Note: the PDK is modified. The flow below ran on IHP SG13G2 with a modified .lib file, in which the cells' delays, pin capacitances and power were randomly rescaled. The results are therefore not those of the original IHP SG13G2. The other PDK files (.lef, .gds, wire RC) are unchanged.

`config.mk`:
```
export PLATFORM = ihp-sg13g2
export DESIGN_NAME = qpi_port_arbiter
export DESIGN_NICKNAME = d
export VERILOG_FILES = /design/src/rtl/qpi_arb_pkg.sv /design/src/rtl/qpi_rr_pick.sv /design/src/rtl/qpi_port_arbiter.sv
export SDC_FILE = /design/constraint.sdc
export NUM_CORES = 1
export LEC_CHECK = 0
export BUFFER_PORTS_ARGS = -buffer_cell sg13g2_buf_2
export CORE_MARGIN = 17
export CORE_UTILIZATION = 35
export CTS_BUF_LIST = sg13g2_buf_4 sg13g2_buf_8
export DETAILED_ROUTE_END_ITERATION = 12
export LIB_FILES = /design/modified/sg13g2_stdcell_typ_1p20V_25C.lib
export PLACE_DENSITY = 0.92
export SLEW_MARGIN = 20
export SYNTH_ARGS = -nofsm -noshare
export SYNTH_HDL_FRONTEND = slang
export SYNTH_SLANG_ARGS = --single-unit
```
`constraint.sdc`:
```
create_clock -name clk -period 1.4 [get_ports clk]
set_input_delay 0.14 -clock clk [delete_from_list [all_inputs] [get_ports clk]]
set_output_delay 0.14 -clock clk [all_outputs]
set_load 0.02 [all_outputs]
```
`src/rtl/qpi_arb_pkg.sv`:
```
// ============================================================================
// Module  : qpi_arb_pkg
// Brief   : Shared constants and state encoding for the QPI port arbiter.
// Revision: 1.0 - initial release
// ============================================================================
`default_nettype none

package qpi_arb_pkg;

  localparam int QPI_AW = 25;
  localparam int QPI_DW = 32;

  localparam logic [1:0] ST_IDLE   = 2'd0;
  localparam logic [1:0] ST_ACTIVE = 2'd1;
  localparam logic [1:0] ST_DRAIN  = 2'd2;

  typedef enum logic [1:0] {
    S_IDLE   = ST_IDLE,
    S_ACTIVE = ST_ACTIVE,
    S_DRAIN  = ST_DRAIN
  } arb_state_e;

  // Port index width; never below one bit.
  function automatic int idx_w(input int n);
    return (n > 1) ? $clog2(n) : 1;
  endfunction

endpackage

`default_nettype wire

```
`src/rtl/qpi_rr_pick.sv`:
```
// ============================================================================
// Module  : qpi_rr_pick
// Brief   : Combinational rotate-priority picker, search starts at last+1.
//           QPI_ARB_PRIO_EN: port 0 always wins, the rest rotate.
// Revision: 1.0 - initial release
// ============================================================================
`default_nettype none

module qpi_rr_pick
  import qpi_arb_pkg::*;
#(
  parameter int NPORTS = 2,
  parameter int IW     = idx_w(NPORTS)
) (
  input  logic [NPORTS-1:0] req,
  input  logic [IW-1:0]     last,
  output logic              any,
  output logic [IW-1:0]     winner
);

  logic [NPORTS-1:0] req_m;
  logic              found;
  int                idx;
  logic [IW-1:0]     pos;

  always_comb begin
    req_m  = req;
    any    = |req;
    winner = '0;
    found  = 1'b0;
    idx    = 0;
    pos    = '0;
`ifdef QPI_ARB_PRIO_EN
    req_m[0] = 1'b0;
`endif
    for (int k = 1; k <= NPORTS; k++) begin
      idx = int'(last) + k;
      if (idx >= NPORTS) idx = idx - NPORTS;
      pos = idx[IW-1:0];
      if (!found && req_m[pos]) begin
        found  = 1'b1;
        winner = pos;
      end
    end
`ifdef QPI_ARB_PRIO_EN
    if (req[0]) winner = '0;
`endif
  end

endmodule

`default_nettype wire

```
`src/rtl/qpi_port_arbiter.sv`:
```
// ============================================================================
// Module  : qpi_port_arbiter
// Brief   : Round-robin sharing of one QPI memory port, grant held per transfer.
//           Optional macro QPI_ARB_PRIO_EN gives port 0 fixed top priority.
// Revision: 1.0 - initial release
// ============================================================================
`default_nettype none

module qpi_port_arbiter
  import qpi_arb_pkg::*;
#(
  parameter int NPORTS = 2,
  parameter int AW     = QPI_AW,
  parameter int DW     = QPI_DW
) (
  input  logic                 clk,
  input  logic                 rst_n,
  input  logic [NPORTS-1:0]    s_do_read,
  input  logic [NPORTS-1:0]    s_do_write,
  input  logic [NPORTS*AW-1:0] s_addr,
  input  logic [NPORTS*DW-1:0] s_wdata,
  output logic [DW-1:0]        s_rdata,
  output logic [NPORTS-1:0]    s_next_word,
  output logic [NPORTS-1:0]    s_is_idle,
  output logic                 m_do_read,
  output logic                 m_do_write,
  output logic [AW-1:0]        m_addr,
  output logic [DW-1:0]        m_wdata,
  input  logic [DW-1:0]        m_rdata,
  input  logic                 m_next_word,
  input  logic                 m_is_idle
);

  localparam int            IW       = idx_w(NPORTS);
  localparam logic [IW-1:0] LAST_RST = IW'(NPORTS - 1);

  arb_state_e        state_q, state_d;
  logic [IW-1:0]     owner_q, owner_d;
  logic [IW-1:0]     last_q,  last_d;
  logic [NPORTS-1:0] req;
  logic              pick_any;
  logic [IW-1:0]     pick_winner;
  logic [AW-1:0]     addr_arr  [NPORTS];
  logic [DW-1:0]     wdata_arr [NPORTS];

  generate
    for (genvar i = 0; i < NPORTS; i++) begin : g_port
      assign req[i]       = s_do_read[i] | s_do_write[i];
      assign addr_arr[i]  = s_addr[i*AW +: AW];
      assign wdata_arr[i] = s_wdata[i*DW +: DW];
      // The owner stays busy until the arbiter is back in IDLE.
      assign s_is_idle[i] = !req[i] && !((owner_q == IW'(i)) && (state_q != S_IDLE));
    end
  endgenerate

  qpi_rr_pick #(
    .NPORTS (NPORTS),
    .IW     (IW)
  ) u_pick (
    .req    (req),
    .last   (last_q),
    .any    (pick_any),
    .winner (pick_winner)
  );

  always_ff @(posedge clk) begin
    if (!rst_n) begin
      state_q <= S_IDLE;
      owner_q <= '0;
      last_q  <= LAST_RST;
    end else begin
      state_q <= state_d;
      owner_q <= owner_d;
      last_q  <= last_d;
    end
  end

  always_comb begin
    state_d = state_q;
    owner_d = owner_q;
    last_d  = last_q;
    case (state_q)
      S_IDLE: begin
        if (pick_any) begin
          state_d = S_ACTIVE;
          owner_d = pick_winner;
        end
      end
      S_ACTIVE: begin
        if (!req[owner_q]) state_d = S_DRAIN;
      end
      S_DRAIN: begin
        if (m_is_idle) begin
          state_d = S_IDLE;
          last_d  = owner_q;
        end
      end
      default: state_d = S_IDLE;
    endcase
  end

  always_comb begin
    m_do_read   = 1'b0;
    m_do_write  = 1'b0;
    m_addr      = '0;
    m_wdata     = '0;
    s_next_word = '0;
    if (state_q == S_ACTIVE) begin
      m_do_read            = s_do_read[owner_q];
      m_do_write           = s_do_write[owner_q];
      m_addr               = addr_arr[owner_q];
      m_wdata              = wdata_arr[owner_q];
      s_next_word[owner_q] = m_next_word;
    end
  end

  assign s_rdata = m_rdata;

endmodule

`default_nettype wire

```
`ihp-sg13g2_excerpts/config.mk`:
```
# Excerpt of ihp-sg13g2/config.mk
# The design's config.mk overrides what is set with ?=.
export DONT_USE_CELLS += \
sg13g2_lgcp_1 \
sg13g2_sighold \
sg13g2_slgcp_1 \
sg13g2_dfrbp_2
export IO_PLACER_V ?= Metal2
export IO_PLACER_H ?= Metal3
export MIN_ROUTING_LAYER    ?= Metal2
export MAX_ROUTING_LAYER    ?= Metal5
```
`ihp-sg13g2_excerpts/tech.lef`:
```
# Excerpt of ihp-sg13g2/lef/sg13g2_tech.lef
LAYER Metal1
  TYPE ROUTING ;
  DIRECTION HORIZONTAL ;
  PITCH 0.42 ;
  WIDTH 0.16 ;
END Metal1
LAYER Metal2
  TYPE ROUTING ;
  DIRECTION VERTICAL ;
  PITCH 0.48 ;
  WIDTH 0.20 ;
END Metal2
LAYER Metal3
  TYPE ROUTING ;
  DIRECTION HORIZONTAL ;
  PITCH 0.42 ;
  WIDTH 0.20 ;
END Metal3
LAYER Metal4
  TYPE ROUTING ;
  DIRECTION VERTICAL ;
  PITCH 0.48 ;
  WIDTH 0.20 ;
END Metal4
LAYER Metal5
  TYPE ROUTING ;
  DIRECTION HORIZONTAL ;
  PITCH 0.42 ;
  WIDTH 0.20 ;
END Metal5
# Excerpt of ihp-sg13g2/lef/sg13g2_stdcell.lef
SITE CoreSite
  CLASS CORE ;
  SIZE 0.48 BY 3.78 ;
END CoreSite
```
`ihp-sg13g2_excerpts/setRC.tcl`:
```
# Excerpt of ihp-sg13g2/setRC.tcl
# kohm/um and pF/um, for estimates until the routed wires are extracted.
set_layer_rc -layer Metal2 -resistance 2.53519E-03 -capacitance 1.69121E-04
set_layer_rc -layer Metal3 -resistance 1.54329E-03 -capacitance 1.82832E-04
set_layer_rc -layer Metal4 -resistance 6.31424E-04 -capacitance 1.66454E-04
set_layer_rc -layer Metal5 -resistance 6.84051E-04 -capacitance 8.57431E-05
set_wire_rc -signal -resistance 2.07259E-03 -capacitance 1.73072E-04
set_wire_rc -clock -resistance 2.48603E-03 -capacitance 1.44812E-04
```
`ihp-sg13g2_excerpts/modified/cells.lib`:
```
/* Modified .lib (not the original IHP SG13G2 values) */
/* Excerpt of the modified library that the flow read. It holds, for a selection of cell families,
   the type with the most instances after synthesis of run 1. It also covers part of the worst setup
   path after synthesis of run 1. Some of that path's arcs have their delay table, with only the
   index points near the path's slews and loads. Further tables are examples, with their first few
   index points only. Other cells, attributes and tables are omitted. */
/* /design/modified/sg13g2_stdcell_typ_1p20V_25C.lib (modified) */
library (sg13g2_stdcell_typ_1p20V_25C) {
  delay_model : table_lookup;
  capacitive_load_unit (1,pf);
  leakage_power_unit : "1pW";
  time_unit : "1ns";
  voltage_unit : "1V";
  nom_voltage : 1.2;
  power_lut_template (POWER_7x7ds1) {
    variable_1 : input_transition_time;
    variable_2 : total_output_net_capacitance;
  }
  lu_table_template (TIMING_DELAY_7x7ds1) {
    variable_1 : input_net_transition;
    variable_2 : total_output_net_capacitance;
  }
  cell (sg13g2_a21oi_1) {
    area : 9.072;
    cell_leakage_power : 58.3833;
    pin (Y) {
      direction : "output";
      function : "!((A1*A2)+B1)";
      timing () {
        related_pin : "A1";
        timing_sense : negative_unate;
        timing_type : combinational;
        cell_rise (TIMING_DELAY_7x7ds1) {
          index_1 ("0.0186, 0.0966, 0.174");
          index_2 ("0.001, 0.0234, 0.039");
          values ( \
            "0.0567613, 0.216231, 0.325171", \
            "0.0879038, 0.255506, 0.364959", \
            "0.104951, 0.288527, 0.399373" \
          );
        }
      }
      internal_power () {
        related_pin : "B1";
        rise_power (POWER_7x7ds1) {
          index_1 ("0.0186, 0.0966");
          index_2 ("0.001, 0.0234");
          values ( \
            "0.00251345, 0.00301494", \
            "0.00244683, 0.00273601" \
          );
        }
      }
    }
    pin (A1) {
      direction : "input";
      capacitance : 0.00262211;
    }
    pin (A2) {
      direction : "input";
      capacitance : 0.00265306;
    }
    pin (B1) {
      direction : "input";
      capacitance : 0.00250411;
    }
  }
  cell (sg13g2_and4_1) {
    area : 14.5152;
    cell_leakage_power : 88.1072;
    pin (X) {
      direction : "output";
      function : "(A*B*C*D)";
      timing () {
        related_pin : "A";
        timing_sense : positive_unate;
        timing_type : combinational;
        cell_rise (TIMING_DELAY_7x7ds1) {
          index_1 ("0.0186, 0.0966, 0.174");
          index_2 ("0.001, 0.0234");
          values ( \
            "0.154745, 0.267444", \
            "0.19565, 0.309282", \
            "0.229058, 0.343937" \
          );
        }
      }
    }
    pin (A) {
      direction : "input";
      capacitance : 0.00213279;
    }
    pin (B) {
      direction : "input";
      capacitance : 0.00224621;
    }
    pin (C) {
      direction : "input";
      capacitance : 0.00224207;
    }
    pin (D) {
      direction : "input";
      capacitance : 0.00224924;
    }
  }
  cell (sg13g2_buf_1) {
    area : 7.2576;
    cell_leakage_power : 50.7458;
    pin (X) {
      direction : "output";
      function : "A";
      internal_power () {
        related_pin : "A";
        rise_power (POWER_7x7ds1) {
          index_1 ("0.0186, 0.0966");
          index_2 ("0.001, 0.0234, 0.039");
          values ( \
            "0.00622872, 0.00667562, 0.00666414", \
            "0.00593292, 0.00629923, 0.00638294" \
          );
        }
      }
    }
    pin (A) {
      direction : "input";
      capacitance : 0.0026708;
    }
  }
  cell (sg13g2_buf_4) {
    area : 14.5152;
    pin (X) {
      direction : "output";
      function : "A";
      timing () {
        related_pin : "A";
        timing_sense : positive_unate;
        timing_type : combinational;
        cell_fall (TIMING_DELAY_7x7ds1) {
          index_1 ("0.0186, 0.0966");
          index_2 ("0.001, 0.0936, 0.156");
          values ( \
            "0.0618202, 0.12538, 0.160438", \
            "0.0988466, 0.163404, 0.198619" \
          );
        }
      }
    }
    pin (A) {
      direction : "input";
      capacitance : 0.00436854;
    }
  }
  cell (sg13g2_dfrbpq_1) {
    area : 48.9888;
    cell_leakage_power : 280.784;
    pin (Q) {
      direction : "output";
      function : "IQ";
      timing () {
        related_pin : "CLK";
        timing_sense : non_unate;
        timing_type : rising_edge;
        cell_rise (TIMING_DELAY_7x7ds1) {
          index_1 ("0.0186, 0.0966");
          index_2 ("0.0234, 0.039, 0.0648");
          values ( \
            "0.241496, 0.28871, 0.367049", \
            "0.283075, 0.330416, 0.408364" \
          );
        }
      }
    }
    pin (CLK) {
      direction : "input";
      capacitance : 0.00337901;
    }
    pin (D) {
      direction : "input";
      capacitance : 0.00173194;
    }
    pin (RESET_B) {
      direction : "input";
      capacitance : 0.00620573;
    }
    ff (IQ,IQN) {
      clear : "RESET_B'";
      clocked_on : "CLK";
      next_state : "D";
    }
  }
  cell (sg13g2_inv_1) {
    area : 5.4432;
    cell_leakage_power : 49.1425;
    pin (Y) {
      direction : "output";
      function : "!(A)";
      timing () {
        related_pin : "A";
        timing_sense : negative_unate;
        timing_type : combinational;
        cell_rise (TIMING_DELAY_7x7ds1) {
          index_1 ("0.0186, 0.0966, 0.174");
          index_2 ("0.001, 0.0234, 0.039");
          values ( \
            "0.0232381, 0.0959335, 0.144795", \
            "0.0450117, 0.143938, 0.194746", \
            "0.055889, 0.181964, 0.238698" \
          );
        }
      }
    }
    pin (A) {
      direction : "input";
      capacitance : 0.0028101;
    }
  }
  cell (sg13g2_mux2_1) {
    area : 18.144;
    cell_leakage_power : 137.95;
    pin (X) {
      direction : "output";
      function : "(!S*A0)+(S*A1)";
      timing () {
        related_pin : "A0";
        timing_sense : positive_unate;
        timing_type : combinational;
        cell_rise (TIMING_DELAY_7x7ds1) {
          index_1 ("0.0186, 0.0966, 0.174");
          index_2 ("0.001, 0.0234");
          values ( \
            "0.074652, 0.141382", \
            "0.108209, 0.175254", \
            "0.131045, 0.198933" \
          );
        }
      }
    }
    pin (A0) {
      direction : "input";
      capacitance : 0.00275274;
    }
    pin (A1) {
      direction : "input";
      capacitance : 0.00285576;
    }
    pin (S) {
      direction : "input";
      capacitance : 0.00499981;
    }
  }
  cell (sg13g2_nand2_2) {
    area : 10.8864;
    pin (Y) {
      direction : "output";
      function : "!(A*B)";
      timing () {
        related_pin : "B";
        timing_sense : negative_unate;
        timing_type : combinational;
        cell_fall (TIMING_DELAY_7x7ds1) {
          index_1 ("0.0966, 0.174, 0.3294");
          index_2 ("0.001, 0.0468");
          values ( \
            "0.0579291, 0.171855", \
            "0.0714336, 0.20372", \
            "0.0883121, 0.256036" \
          );
        }
      }
    }
    pin (A) {
      direction : "input";
      capacitance : 0.00631853;
    }
    pin (B) {
      direction : "input";
      capacitance : 0.00645584;
    }
  }
  cell (sg13g2_nand2b_1) {
    area : 9.072;
    cell_leakage_power : 91.3188;
    pin (Y) {
      direction : "output";
      function : "!(!A_N*B)";
      internal_power () {
        related_pin : "B";
        rise_power (POWER_7x7ds1) {
          index_1 ("0.0186, 0.0966");
          index_2 ("0.001, 0.0234");
          values ( \
            "0.00156855, 0.00168611", \
            "0.00145748, 0.00158484" \
          );
        }
      }
    }
    pin (A_N) {
      direction : "input";
      capacitance : 0.00253366;
    }
    pin (B) {
      direction : "input";
      capacitance : 0.00341867;
    }
  }
  cell (sg13g2_nor2_1) {
    area : 7.2576;
    cell_leakage_power : 59.7049;
    pin (Y) {
      direction : "output";
      function : "!(A+B)";
    }
    pin (A) {
      direction : "input";
      capacitance : 0.00297987;
    }
    pin (B) {
      direction : "input";
      capacitance : 0.00286068;
    }
  }
  cell (sg13g2_nor3_1) {
    area : 9.072;
    pin (Y) {
      direction : "output";
      function : "!(A+B+C)";
      timing () {
        related_pin : "C";
        timing_sense : negative_unate;
        timing_type : combinational;
        cell_rise (TIMING_DELAY_7x7ds1) {
          index_1 ("0.0186, 0.0966");
          index_2 ("0.001, 0.0234");
          values ( \
            "0.065964, 0.307084", \
            "0.0959136, 0.342384" \
          );
        }
      }
    }
    pin (A) {
      direction : "input";
      capacitance : 0.00295076;
    }
    pin (B) {
      direction : "input";
      capacitance : 0.00296181;
    }
    pin (C) {
      direction : "input";
      capacitance : 0.00284078;
    }
  }
  cell (sg13g2_o21ai_1) {
    area : 9.072;
    cell_leakage_power : 49.3896;
    pin (Y) {
      direction : "output";
      function : "!((A1+A2)*B1)";
      timing () {
        related_pin : "A1";
        timing_sense : negative_unate;
        timing_type : combinational;
        cell_rise (TIMING_DELAY_7x7ds1) {
          index_1 ("0.0186, 0.0966");
          index_2 ("0.001, 0.0234");
          values ( \
            "0.05481, 0.183374", \
            "0.0781856, 0.209946" \
          );
        }
      }
    }
    pin (A1) {
      direction : "input";
      capacitance : 0.00300068;
    }
    pin (A2) {
      direction : "input";
      capacitance : 0.00297313;
    }
    pin (B1) {
      direction : "input";
      capacitance : 0.00285657;
    }
  }
  cell (sg13g2_or2_1) {
    area : 9.072;
    cell_leakage_power : 76.9797;
    pin (X) {
      direction : "output";
      function : "(A+B)";
      timing () {
        related_pin : "A";
        timing_sense : positive_unate;
        timing_type : combinational;
        cell_rise (TIMING_DELAY_7x7ds1) {
          index_1 ("0.0186, 0.0966, 0.174");
          index_2 ("0.001, 0.0234");
          values ( \
            "0.0546757, 0.118671", \
            "0.0907245, 0.155227", \
            "0.113972, 0.179318" \
          );
        }
      }
    }
    pin (A) {
      direction : "input";
      capacitance : 0.00224656;
    }
    pin (B) {
      direction : "input";
      capacitance : 0.00209038;
    }
  }
  cell (sg13g2_tiehi) {
    area : 7.2576;
    cell_leakage_power : 43.5496;
    pin (L_HI) {
      direction : "output";
      function : "1";
    }
  }
}
```
# results with the modified .lib
## Word level (Yosys, flattened, before mapping)

Index checks and enable logic that the tools add are counted.

- Multipliers: 0
- Reduce and logical (&&, ||, !) cells: 17
- Multiplexer cells: 32
- Eq/ne operators: 5
- Div/mod/pow operators: 0
- Shift-type cells: 0
- Bitwise gates (word level): 5
- Magnitude comparators: 7
- Add/sub/neg operators: 4

Operators by type and width:

| kind | count |
|---|---|
| 2-to-1 mux 32 bit | 4 |
| 2-to-1 mux 25 bit | 4 |
| 2-to-1 mux 1 bit | 18 |
| 2-to-1 mux 2 bit | 4 |
| logical AND 1 bit | 6 |
| < comparator 1 x 2 -> 1 bit (second input constant) | 3 |
| != test 2 bit (second input constant) | 3 |
| case mux 2 bit (3 select lines) | 1 |
| logical NOT 1 bit | 5 |
| greater-or-equal comparator 2 bit (second input constant) | 2 |
| AND reduction 2 bit | 2 |
| adder 1 x 2 -> 3 bit (second input constant) | 1 |
| greater-or-equal comparator 3 x 2 -> 1 bit (second input constant) | 1 |
| AND reduction 3 bit | 1 |
| adder 1 x 1 -> 2 bit (second input constant) | 1 |
| bitwise AND 2 bit | 1 |
| equality test 2 x 1 -> 1 bit (second input constant) | 1 |
| equality test 2 bit (second input constant) | 1 |
| logical NOT 2 bit | 1 |
| NOT 1 -> 2 bit | 1 |
| bitwise OR 1 bit | 2 |
| nonzero test 2 bit | 1 |
| OR reduction 2 bit | 1 |
| subtractor 1 bit (second input constant) | 2 |
| other kinds (3) | 3 |

- Register bits: 4
- Logic and storage cells: 73
- Output and inout port bits: 95
- Memories kept: 0
- ROM bits: 0
- Memory bits (writable): 0
- Latch bits: 0

## Depth between registers and ports, before layout

Gate-level depths: netlist of run 1.

- Depth in word-level cells: 9
- Mapped depth: 4
- Depth with buffers taken out: 3

## Cells and area by module

A second synthesis of run 1 with hierarchy kept.

- Cells, all modules: 264
- Area, all modules: 2,433.1 um2

Modules (own cells, without submodules):

| module | seq. area each (um2) | times used | cells an instance | area an instance (um2) |
|---|---|---|---|---|
| qpi_port_arbiter | 196.0 | 1 | 261 | 2,402.3 |
| qpi_rr_pick | 0.0 | 1 | 3 | 30.8 |

## Worst setup path after synthesis of run 1

Ideal clock, no wire load.

- Path type: flip-flop to output port
- From: register state_q[0]
- To: output s_next_word[0]
- Path slack: 0.530 ns
- Cell stages (with the launch flop): 4
- Required time: 1.260 ns
- Arrival: 0.730 ns
- Path buffers: 1
- Cells stage by stage: dfrbpq_1 > nand2_2 > buf_4 > nor3_1

- Longest elaborated chain between the ends: 2

RTL lines:

| item | RTL line | text |
|---|---|---|
| start, declared | qpi_port_arbiter.sv:37 | `arb_state_e state_q, state_d;` |
| start signal, assigned | qpi_port_arbiter.sv:72 | `state_q <= state_d;` |
| equality test 2 x 1 -> 1 bit | qpi_port_arbiter.sv:108 | `if (state_q == S_ACTIVE) begin` |
| 2-to-1 mux 2 bit | qpi_port_arbiter.sv:108 |  |
| end, declared | qpi_port_arbiter.sv:23 | `output logic [NPORTS-1:0] s_next_word,` |

No other way between the ends.

## Final worst setup path of run 1

- From: register state_q[0]
- To: output m_addr[13]

- Longest elaborated chain between the ends: 2

RTL lines:

| item | RTL line | text |
|---|---|---|
| equality test 2 x 1 -> 1 bit | qpi_port_arbiter.sv:108 |  |
| 2-to-1 mux 25 bit | qpi_port_arbiter.sv:108 |  |
| end, declared | qpi_port_arbiter.sv:27 | `output logic [AW-1:0] m_addr,` |

No other way between the ends.

## Cells and area after synthesis of run 1, for the excerpt's cell types

Cells by type:

| cell type | count | total area (um2) |
|---|---|---|
| a21oi_1 | 62 | 562.5 |
| nand2b_1 | 60 | 544.3 |
| buf_1 | 32 | 232.2 |
| dfrbpq_1 | 4 | 196.0 |
| o21ai_1 | 4 | 36.3 |
| nor2_1 | 4 | 29.0 |
| buf_4 | 3 | 43.5 |
| nor3_1 | 2 | 18.1 |
| or2_1 | 2 | 18.1 |
| inv_1 | 2 | 10.9 |
| mux2_1 | 1 | 18.1 |
| and4_1 | 1 | 14.5 |
| nand2_2 | 1 | 10.9 |
| tiehi | 1 | 7.3 |
| other types (10) | 86 | 714.9 |
| total | 265 | 2,456.7 |

## Cell delays on the worst setup path before layout of run 1

Ideal clock, no wire load.

- Path type: flip-flop to output port
- Launch clock arrival: 0.0000 ns

Arcs:

| cell type | arc | edges | input slew (ns) | load capacitance (pF) | cell delay (ns) | output arrival (ns) |
|---|---|---|---|---|---|---|
| dfrbpq_1 | CLK -> Q | rise -> rise | 0.0000 | 0.0249 | 0.2360 | 0.2360 |
| nand2_2 | B -> Y | rise -> fall | 0.1188 | 0.0194 | 0.1096 | 0.3456 |
| buf_4 | A -> X | fall -> fall | 0.0784 | 0.0248 | 0.1067 | 0.4523 |
| nor3_1 | C -> Y | fall -> rise | 0.0351 | 0.0200 | 0.2778 | 0.7301 |

- Arrival: 0.7301 ns
- Required time: 1.2600 ns
- Path slack: 0.5299 ns

# results with the modified .lib
==> reports/metrics.sh, run 1 <==
NUMBER_OF_SYNTHESIZED_REGISTER_BITS=4
DESIGN_AREA_UM2=3968
SYNTH_CELL_TYPES=24
INSERTEDDIODECOUNT=0
HTREE_LEVELS=1
RRSETUPSLACK_PS=400
NUMBER_OF_ROWS_IN_THE_CORE_AREA=21
VIAS_PER_CELL=4.913
DRIVE_GT1_SHARE_PCT=44.14
ANTENNA_FOUND_INITIAL=0
WORST_EP_ARRIVAL_TIME_PS=1150
GLOBALROUTE.TOTALOVERFLOW=0
ROUTABILITYCONGESTION=0.6002
PIN_COUNT=249
POWER.IR.VDD_WORST_mV=3.435
CTS.REPAIR.RESIZED=0
DETAIL-ROUTE-ANTENNA-NETS=0
CPPEAKSTAGEDELAY_PS=270
REQUIRED_PS=1260
P_INT_mW=0.4764
SYNTH.CELL_AREA_UM2=2457
FP.DIEH_UM=117.8
FMAX_MHz=776.3
CRITPATHKIND='flip-flop to primary output'
SWITCHINGPOWER_mW=0.3090
GRT_USAGE_PCT=8.958
NUMBER_OF_MAX_FANOUT_VIOLATIONS_IN_THE_FINAL_REPORT=0
TAPCELL.INSERTED=0
FIN_WORST_SKEW_PS=0.7887
CAP_VIOLATIONS=0
CRITPATHSLOWESTCELL='sg13g2_dfrbpq_1'
CRITICAL_PATH_CELL_SEQUENCE='nand2_2, buf_2, buf_1, a21oi_1, buf_2'
WORSTMARGINPINSLEW_PS=168.6
RSZ0062_AT_GRT='false'
REGISTER_SHARE_OF_TOTAL_POWER_PCT=18.9
FP.COREAREA_UM2=6592
PORT_BUFFERS=184
VIA_COUNT_OF_THE_FIRST_GLOBAL_ROUTING_PASS=2136
SETUP_WS_POST_LAYOUT_PS=111.9
DRT_ITER0_MARKERS=91
DRC=0
CTS_SINKS=4
YS_WARN_COUNT=1
STARTING_UTILIZATION_OF_THE_CORE_AREA_PCT=37.27
POWER.DENSITY_CELL_AREA_nW_PER_UM2=198.0
CPMOSTUSEDCELL='sg13g2_buf_2'
SYNTH_SEQUENTIAL_AREA_RATIO_PCT=7.976
CATEGORY_OF_THE_WORST_SETUP_PATH_LAUNCH_POINT='flip-flop'
MAXSLEWVIOLCOUNT=0
ENDPOINT_KIND='primary output'
SETUP_TNS_PS=0
CTSROOTBUFFERMASTER='sg13g2_buf_4'
VIA_COUNT=2137
PLACEDINSTANCEAREA_UM2=3925
DIE-AREA_UM2=13870
DETAILED_PLACE_HPWL_UM=8692
P_CLK_SHARE_PCT=15.1
SYN_INST=265
DP_WORST_SETUP_SLACK_PS=290.6
STATUS='finished clean'
SYN_AREA_PER_CELL_UM2=9.271
PERIOD_NEEDED_PS=1288
TIMING.FINAL.CRIT_SHARE_PCT=92.01
CLOCK_TREE.BUFFER_DEPTH=2
REPORT.FINAL.SETUP_VIOL=0
DIE_WIDTH_UM=117.8
POWER.SWITCHING_FRACTION_PCT=39.34
COMB_POWER_SHARE_PCT=66.0
WORST_SLEW_MARGIN_REL_PCT=93.28
AREA_GROWTH_PCT=61.52
CLK_TRANSITION_REPORTED_PATHS_PS=30
INSERTION_DELAY_OF_THE_LATER_CLOCKED_PIN_IN_THE_WORST_SKEW_PAIR_PS=150
CTS_TREE='built'
CRITICAL_PATH.MAX_FANOUT=8
POSTCTSHOLDBUFS=0
ROUTEDWLPERCELL_UM=22.38
DRT-PASS1-ITER-COUNT=4
ROUTED_WL_UM=9734
REPORT.POWER.TOTAL_mW=0.7855
HOLD_VIOL=0
STATIC_LEAK_nW=128.2
TRITONCTS.NUM_BUFFERS=3
GRT_PASS1_WL_UM=14160
GRT_MAX_DEGREE=9
MIN-DELAY-PATH-CLASS='input pin to flip-flop'
POST_CTS.REPAIR.SETUP_BUFFERS=0
NETS=591
## routing by layer
layer	global-route usage (%)	wire length, µm	vias to the layer above
Metal5	0	11	-
Metal1	-	-	1161
Metal3	15.71	4810	58
Metal2	20.40	4772	914
Metal4	0.2734	140	4
## synth_stat cells (all sizes together)
master  count  area share (%)
and4        1            0.59
and3        1            0.52
dfrbpq      4             8.0
inv         3            0.74
or4         1            0.59
nand2      61              18
nor2        4             1.2
nand3       2            0.74
nor3        2            0.74
nor2b       3             1.3
tiehi       1            0.30
a21oi      62              23
o21ai       4             1.5
mux2        1            0.74
or2         2            0.74
buf        52              19
nand3b      1            0.52
nand2b     60              22
## stage by stage
step | std cells | utilization, % | hold slack (ps)
2_1_floorplan | 268 | - | 219.1
3_3_place_gp | 432 | 59.54 | 280.1
3_5_place_dp | 432 | 59.54 | 280.1
4_1_cts | 435 | 60.20 | 184.6
5_1_grt | 435 | 60.20 | 189.6
6_report | 435 | 60.20 | 180.5
## critical path, delay by kind of cell (launching register included)
kind / cells / cell delay [ps]
AND/OR/NAND/NOR: 1 / 160
flip-flops: 1 / 270
AO/OA/AOI/OAI: 1 / 140
buffers and inverters: 3 / 410
## state kept, by name, summed over array words and instances (netlist names)
name,flops
owner_q,1
last_q,1
state_q,2
## cell families (layout without fill, tap and decap cells)
| kind of cell | after synthesis | count (layout) | synth area share (%) |
|---|---|---|---|
| and+or+nand+nor | 138 | 138 | 47.19 |
| AOI/OAI and AO/OA | 66 | 66 | 24.37 |
| buffers and inverters | 55 | 222 | 19.42 |
| DFF | 4 | 4 | 7.976 |
| other | 1 | 4 | 0.2954 |
| muxes | 1 | 1 | 0.7386 |
## power groups by stage
stage               combinational, mW  sequential (mW)  clock, mW
finish                          0.519            0.148      0.118
global route                    0.561            0.149      0.127
CTS                             0.520            0.149      0.120
detailed placement              0.518            0.150          0
global placement                0.510            0.149          0
floorplan                       0.303            0.148          0
## cell type report
type                            count  area [µm²]
Timing Repair Buffer              216        1905
Fill cell                         408        2624
Tie cell                            4       29.03
Multi-Input combinational cell    205        1776
Inverter                            3       18.14
Sequential cell                     4       196.0
Clock buffer                        3       43.55
## worst paths after layout
check                               start                       to  cells after the start
hold / removal                      rst_n      last_q$_SDFFE_PN1P_                      2
setup reg to reg     owner_q$_SDFFE_PN0P_  state_q[0]$_SDFFE_PN0P_                      5
setup / recovery  state_q[0]$_SDFFE_PN0P_               m_addr[13]                      5
hold reg to reg       last_q$_SDFFE_PN1P_     owner_q$_SDFFE_PN0P_                      3
## cell usage in the layout (no fill, tap or decap), drive strengths merged
master    n
mux2      1
tiehi     4
buf     219
or4       1
and4      1
a21oi    62
nor3      2
or2       2
nor2b     3
inv       3
dfrbpq    4
nor2      4
o21ai     4
nand3     2
nand3b    1
nand2    61
and3      1
nand2b   60
No activity file was read; power rests on OpenSTA's default activity.
==> run 2, diff against run 1 <==
--- a/config.mk
+++ b/config.mk
@@ -10,8 +10,9 @@
 export CORE_UTILIZATION = 35
 export CTS_BUF_LIST = sg13g2_buf_4 sg13g2_buf_8
 export DETAILED_ROUTE_END_ITERATION = 12
+export HOLD_SLACK_MARGIN = 0.1
 export LIB_FILES = /design/modified/sg13g2_stdcell_typ_1p20V_25C.lib
-export PLACE_DENSITY = 0.92
+export PLACE_DENSITY_LB_ADDON = 0.1
 export SLEW_MARGIN = 20
 export SYNTH_ARGS = -nofsm -noshare
 export SYNTH_HDL_FRONTEND = slang
# results with the modified .lib
==> reports/metrics.sh, run 2 (synthesis gave the netlist of run 1 again) <==
STATUS='finished clean'
REQUIRED_PS=1260  # about the same
FP.DIEH_UM=117.8  # unchanged
HTREE_LEVELS=1  # unchanged
STARTING_UTILIZATION_OF_THE_CORE_AREA_PCT=37.27  # unchanged
FIN_WORST_SKEW_PS=4.045  # +3.256 ps
TAPCELL.INSERTED=0  # unchanged
HOLD_VIOL=0  # unchanged
PLACEDINSTANCEAREA_UM2=3968  # +1.1%
CLK_TRANSITION_REPORTED_PATHS_PS=30  # about the same
MAXSLEWVIOLCOUNT=0  # unchanged
GRT_USAGE_PCT=9.312  # +0.35 points
PERIOD_NEEDED_PS=1237  # -51.16 ps
TRITONCTS.NUM_BUFFERS=3  # unchanged
WORSTMARGINPINSLEW_PS=158.1  # -10.49 ps
FP.COREAREA_UM2=6592  # unchanged
WORST_EP_ARRIVAL_TIME_PS=1100  # -50 ps
FMAX_MHz=808.5  # +4.1%
RSZ0062_AT_GRT='false'
PORT_BUFFERS=184  # unchanged
SETUP_WS_POST_LAYOUT_PS=163.1  # +51.15 ps
DRT-PASS1-ITER-COUNT=4  # unchanged
FINAL_CELL_MIX='sg13g2_buf_2, sg13g2_a21oi_1, sg13g2_nand2_1, sg13g2_nand2b_1, sg13g2_buf_1'
PIN_COUNT=249  # unchanged
DRC=0  # unchanged
DETAILED_PLACE_HPWL_UM=8808  # +1.3%
CPMOSTUSEDCELL='sg13g2_buf_1'
CLOCK_TREE.BUFFER_DEPTH=2  # unchanged
ANTENNA_FOUND_INITIAL=0  # unchanged
NUMBER_OF_MAX_FANOUT_VIOLATIONS_IN_THE_FINAL_REPORT=0  # unchanged
NETS=592  # +0.17%
CRITPATHSLOWESTCELL='sg13g2_dfrbpq_1'
CPPEAKSTAGEDELAY_PS=280  # about the same
CRITICAL_PATH_CELL_SEQUENCE='nand2_2, buf_1, buf_1, a21oi_1, buf_2'
DIE_WIDTH_UM=117.8  # unchanged
ROUTED_WL_UM=9901  # +1.7%
VIAS_PER_CELL=4.906  # -0.14%
NUMBER_OF_ROWS_IN_THE_CORE_AREA=21  # unchanged
GRT_PASS1_WL_UM=14600  # +3.2%
STATIC_LEAK_nW=121.6  # -5.2%
CTSROOTBUFFERMASTER='sg13g2_buf_4'
INSERTION_DELAY_OF_THE_LATER_CLOCKED_PIN_IN_THE_WORST_SKEW_PAIR_PS=160  # about the same
REPORT.FINAL.SETUP_VIOL=0  # unchanged
DETAIL-ROUTE-ANTENNA-NETS=0  # unchanged
CATEGORY_OF_THE_WORST_SETUP_PATH_LAUNCH_POINT='flip-flop'
VIA_COUNT=2139  # +0.094%
GRT_MAX_DEGREE=9  # unchanged
SETUP_TNS_PS=0  # unchanged
TIMING.FINAL.CRIT_SHARE_PCT=88.35  # -3.7 points
FLIP_FLOP_COUNT_OF_THE_LARGEST_REGISTER_AFTER_LAYOUT=2  # unchanged
ROUTABILITYCONGESTION=0.6003  # about the same
REGISTERS.TOP_BY_FF_COUNT='state_q'
WORST_SLEW_MARGIN_REL_PCT=93.69  # +0.42 points
CTS_TREE='built'
DP_WORST_SETUP_SLACK_PS=276.4  # -14.16 ps
DRIVE_GT1_SHARE_PCT=45.18  # +1.0 points
DRT_ITER0_MARKERS=70  # -23%
CRITICAL_PATH.TOP_DELAY_FAMILY='buffers and inverters'
ROUTEDWLPERCELL_UM=22.71  # +1.5%
DIE-AREA_UM2=13870  # unchanged
CTS_SINKS=4  # unchanged
MIN-DELAY-PATH-CLASS='input pin to flip-flop'
DESIGN_AREA_UM2=4013  # +1.1%
ENDPOINT_KIND='primary output'
POSTCTSHOLDBUFS=0  # unchanged
LAYOUT_TOP_REGISTERS='state_q x2, last_q x1, owner_q x1'
POWER.IR.VDD_WORST_mV=1.948  # -43%
AREA_GROWTH_PCT=63.37
VIA_COUNT_OF_THE_FIRST_GLOBAL_ROUTING_PASS=2177  # +1.9%
CRITICAL_PATH_BUF_INV_COUNT=3  # unchanged
CRITPATHKIND='flip-flop to primary output'
POWER.DENSITY_CELL_AREA_nW_PER_UM2=199.2  # +0.64%
CRITICAL_PATH.MAX_FANOUT=8  # unchanged
LEADING_CELL_TYPE_IN_THE_LAYOUT_FILL_AND_TAPS_EXCLUDED='sg13g2_buf_2'
CAP_VIOLATIONS=0  # unchanged
INSERTEDDIODECOUNT=0  # unchanged
GLOBALROUTE.TOTALOVERFLOW=0  # unchanged
-- run 2: cell count changes in the layout (fill, tap and decap cells not counted), sizes merged --
cell  before  now
buf      219  220
-- run 2: power breakdown --
| part | internal, mW | switching, mW | total, mW |
|---|---|---|---|
| Combinational | 0.255 | 0.273 | 0.529 |
| Sequential | 0.143 | 0.00640 | 0.150 |
| Clock | 0.0849 | 0.0363 | 0.121 |
-- run 2: timing repair --
item,4_1_cts,5_1_grt
hold endpoints to repair,0,0
setup buffers,0,0
endpoints found under the setup margin,0,1
gates resized for setup,0,1
-- run 2: metrics by stage --
step                cells  total power, mW  util [%]  hold slack (ps)
global placement      433           0.6714     60.20            280.1
CTS                   436           0.8009     60.86            161.4
global route          436           0.8529     60.89            172.7
floorplan             268           0.4510         -            219.1
finish                436           0.7996     60.89            160.2
detailed placement    433           0.6763     60.20            280.1
-- run 2: routing by layer --
metal / vias up / routed length, µm / share of wire (%) / global-route usage (%)
Metal1: 1165 / - / - / -
Metal4: 0 / 94 / 0.95 / 0.2392
Metal3: 36 / 5039 / 51 / 17.02
Metal2: 938 / 4767 / 48 / 20.33
Metal5: - / 0 / 0 / 0
-- run 2: final cells by class --
class,count,area (µm²)
sequential,4,197.8
tie,4,29.03
clock buffer,3,43.55
multi-input combinational,205,1776
fill,428,2578
timing repair buffer,217,1949
inverter,3,18.14
-- run 2: path summary, 6_finish.rpt --
path / startpoint / cells past startpoint / slack [ps] / to
max: state_q[0]$_SDFFE_PN0P_ / 5 / 160 / m_wdata[30]
max reg2reg: owner_q$_SDFFE_PN0P_ / 4 / 430 / state_q[0]$_SDFFE_PN0P_
min: rst_n / 2 / 160 / last_q$_SDFFE_PN1P_
min reg2reg: last_q$_SDFFE_PN1P_ / 3 / 400 / owner_q$_SDFFE_PN0P_
==> run 3, diff against run 2 <==
--- a/config.mk
+++ b/config.mk
@@ -12,7 +12,7 @@
 export DETAILED_ROUTE_END_ITERATION = 12
 export HOLD_SLACK_MARGIN = 0.1
 export LIB_FILES = /design/modified/sg13g2_stdcell_typ_1p20V_25C.lib
-export PLACE_DENSITY_LB_ADDON = 0.1
+export PLACE_DENSITY = 0.9
 export SLEW_MARGIN = 20
 export SYNTH_ARGS = -nofsm -noshare
 export SYNTH_HDL_FRONTEND = slang
# results with the modified .lib
==> reports/metrics.sh, run 3 (synthesis gave the netlist of run 1 again) <==
STATUS='finished clean'
NUMBER_OF_ROWS_IN_THE_CORE_AREA=21  # unchanged
SWITCHINGPOWER_mW=0.3181  # +0.62%
MIN-DELAY-PATH-CLASS='input pin to flip-flop'
STATIC_LEAK_nW=126.8  # +4.2%
PORT_BUFFERS=184  # unchanged
ANTENNA_FOUND_INITIAL=0  # unchanged
REGISTERS.TOP_BY_FF_COUNT='state_q'
CRITICAL_PATH.MAX_FANOUT=8  # unchanged
POWER.DENSITY_CELL_AREA_nW_PER_UM2=199.7  # +0.24%
P_CLK_SHARE_PCT=15.4  # +0.2 points
CAP_VIOLATIONS=0  # unchanged
TRITONCTS.NUM_BUFFERS=3  # unchanged
R2R_CELLS=4  # unchanged
POWER.IR.VDD_WORST_mV=5.660  # +190%
WORSTMARGINPINSLEW_PS=151.3  # -6.852 ps
NUMBER_OF_MAX_FANOUT_VIOLATIONS_IN_THE_FINAL_REPORT=0  # unchanged
REPORT.FINAL.SETUP_VIOL=0  # unchanged
CTSROOTBUFFERMASTER='sg13g2_buf_4'
GLOBALROUTE.TOTALOVERFLOW=0  # unchanged
DRT-PASS1-ITER-COUNT=4  # unchanged
FILLERINSTANCES=389  # -9.1%
ENDPOINT_KIND='primary output'
LEADING_CELL_TYPE_IN_THE_LAYOUT_FILL_AND_TAPS_EXCLUDED='sg13g2_buf_2'
FP.COREAREA_UM2=6592  # unchanged
TIMING.RR.END='state_q[0]$_SDFFE_PN0P_'
NETS=594  # +0.34%
HOLD_START='rst_n'
DETAIL-ROUTE-ANTENNA-NETS=0  # unchanged
ROUTABILITYCONGESTION=0.6006  # about the same
DETAIL_ROUTE.WIRELENGTH.METAL2_UM=5156  # +8.2%
AREA_GROWTH_PCT=64.11
MAXSLEWVIOLCOUNT=0  # unchanged
TIMING.FINAL.CRIT_SHARE_PCT=94.44  # +6.1 points
CRITPATHKIND='flip-flop to primary output'
HOLD-PATH-CELL-COUNT=2  # unchanged
VIAS_PER_CELL=4.961  # +1.1%
PIN_COUNT=249  # unchanged
FINAL_CELL_MIX='sg13g2_buf_2, sg13g2_a21oi_1, sg13g2_nand2_1, sg13g2_nand2b_1, sg13g2_buf_1'
HOLD_VIOL=0  # unchanged
MIN_TO='last_q$_SDFFE_PN1P_'
CATEGORY_OF_THE_WORST_SETUP_PATH_LAUNCH_POINT='flip-flop'
REGISTER_SHARE_OF_TOTAL_POWER_PCT=18.6  # about the same
WORST_SLEW_MARGIN_REL_PCT=93.97  # +0.27 points
CTS_TREE='built'
CLOCK_TREE.BUFFER_DEPTH=2  # unchanged
WORST_EP_ARRIVAL_TIME_PS=1180  # +80 ps
DRT_ITER0_MARKERS=77  # +10%
DRIVE_GT1_SHARE_PCT=45.21  # about the same
INSERTION_DELAY_OF_THE_LATER_CLOCKED_PIN_IN_THE_WORST_SKEW_PAIR_PS=160  # about the same
STORAGE_ELEMENT_AREA_UM2=197.8  # unchanged
LAYOUT_TOP_REGISTERS='state_q x2, last_q x1, owner_q x1'
POWER.SWITCHING_FRACTION_PCT=39.50  # about the same
GRT_PASS1_WL_UM=14870  # +1.8%
FMAX_MHz=756.4  # -6.4%
STARTING_UTILIZATION_OF_THE_CORE_AREA_PCT=37.27  # unchanged
CLK_TRANSITION_REPORTED_PATHS_PS=30  # about the same
P_INT_mW=0.4870  # +0.74%
VIA_COUNT=2173  # +1.6%
PERIOD_NEEDED_PS=1322  # +85.20 ps
WL_METAL3_UM=4685  # -7.0%
SETUP_TNS_PS=0  # unchanged
GRT_USAGE_PCT=9.489  # +0.18 points
DR_WL_METAL4_UM=299  # +220%
FP.DIEH_UM=117.8  # unchanged
INSERTEDDIODECOUNT=0  # unchanged
STARTPOINT_OF_THE_WORST_REGISTER_TO_REGISTER_PATH='owner_q$_SDFFE_PN0P_'
HTREE_LEVELS=1  # unchanged
DIE_WIDTH_UM=117.8  # unchanged
REQUIRED_PS=1260  # about the same
CTS_SINKS=4  # unchanged
ROUTEDWLPERCELL_UM=23.16  # +2.0%
FIN_WORST_SKEW_PS=3.541  # -0.5043 ps
GRT_MAX_DEGREE=9  # unchanged
RRSETUPSLACK_PS=460  # +30 ps
FLIP_FLOP_COUNT_OF_THE_LARGEST_REGISTER_AFTER_LAYOUT=2  # unchanged
DETAILED_PLACE_HPWL_UM=9058  # +2.8%
RSZ0062_AT_GRT='false'
DRC=0  # unchanged
ROUTED_WL_UM=10140  # +2.4%
VIA_COUNT_OF_THE_FIRST_GLOBAL_ROUTING_PASS=2126  # -2.3%
COMB_POWER_SHARE_PCT=66.0  # about the same
REPORT.POWER.TOTAL_mW=0.8052  # +0.70%
MULTI_INPUT_AREA_UM2=1776  # unchanged
DIE-AREA_UM2=13870  # unchanged
TAPCELL.INSERTED=0  # unchanged
[run 3: power by group through the flow]
stage,Combinational (mW),Sequential (mW),Clock (mW)
5_1_grt,0.575,0.150,0.136
3_5_place_dp,0.525,0.150,0
6_report,0.532,0.150,0.124
4_1_cts,0.527,0.149,0.129
3_3_place_gp,0.515,0.149,0
2_1_floorplan,0.303,0.148,0
[run 3: how the worst max path moves through the flow]
stage / startpoint / end / slack, ps / depth (start not counted)
2_1_floorplan: state_q[0]$_SDFFE_PN0P_ / s_next_word[0] / 530 / 3
3_3_place_gp: state_q[0]$_SDFFE_PN0P_ / m_wdata[0] / 310 / 5
3_5_place_dp: owner_q$_SDFFE_PN0P_ / m_wdata[22] / 130 / 7
4_1_cts: owner_q$_SDFFE_PN0P_ / m_wdata[22] / 10 / 7
5_1_grt: owner_q$_SDFFE_PN0P_ / m_wdata[27] / 0.4 / 7
6_report: owner_q$_SDFFE_PN0P_ / m_wdata[22] / 80 / 7
[run 3: area by class of cell]
class | instances | area share (%)
timing repair buffer | 219 | 48.78
multi-input combinational | 205 | 44.06
sequential | 4 | 4.905
clock buffer | 3 | 1.080
tie | 4 | 0.7201
inverter | 3 | 0.4500
[run 3: repair_timing]
action | 4_1_cts | 5_1_grt
pin swaps | 0 | 1
hold buffers | 0 | 0
gates resized for setup | 1 | 3
setup endpoints to repair | 5 | 6
setup buffers | 0 | 3
[run 3: routing by layer]
metal / part of all wire [%] / global-route usage [%] / up-vias
Metal5: 0 / 0 / -
Metal2: 51 / 23.21 / 956
Metal4: 2.9 / 0.2051 / 0
Metal3: 46 / 15.50 / 54
Metal1: - / - / 1163
[run 3: through the flow]
stage	setup WS (ps)	util, %	instances	hold WS, ps	area (µm²)
2_1_floorplan	529.9	-	268	219.1	2478
3_3_place_gp	307.4	59.73	430	280.1	3937
3_5_place_dp	129.5	59.95	432	280.1	3952
4_1_cts	11.13	60.64	435	144.6	3997
5_1_grt	0.3813	61.16	438	149.6	4032
6_report	77.87	61.16	438	151.6	4032
[run 3: critical path, stage by stage (launching register included)]
cell and delay [ps]:
sg13g2_dfrbpq_2 250, sg13g2_buf_4 140, sg13g2_buf_2 70, sg13g2_buf_1 130
sg13g2_buf_4 150, sg13g2_nand2_1 50, sg13g2_a21oi_1 100, sg13g2_buf_2 130
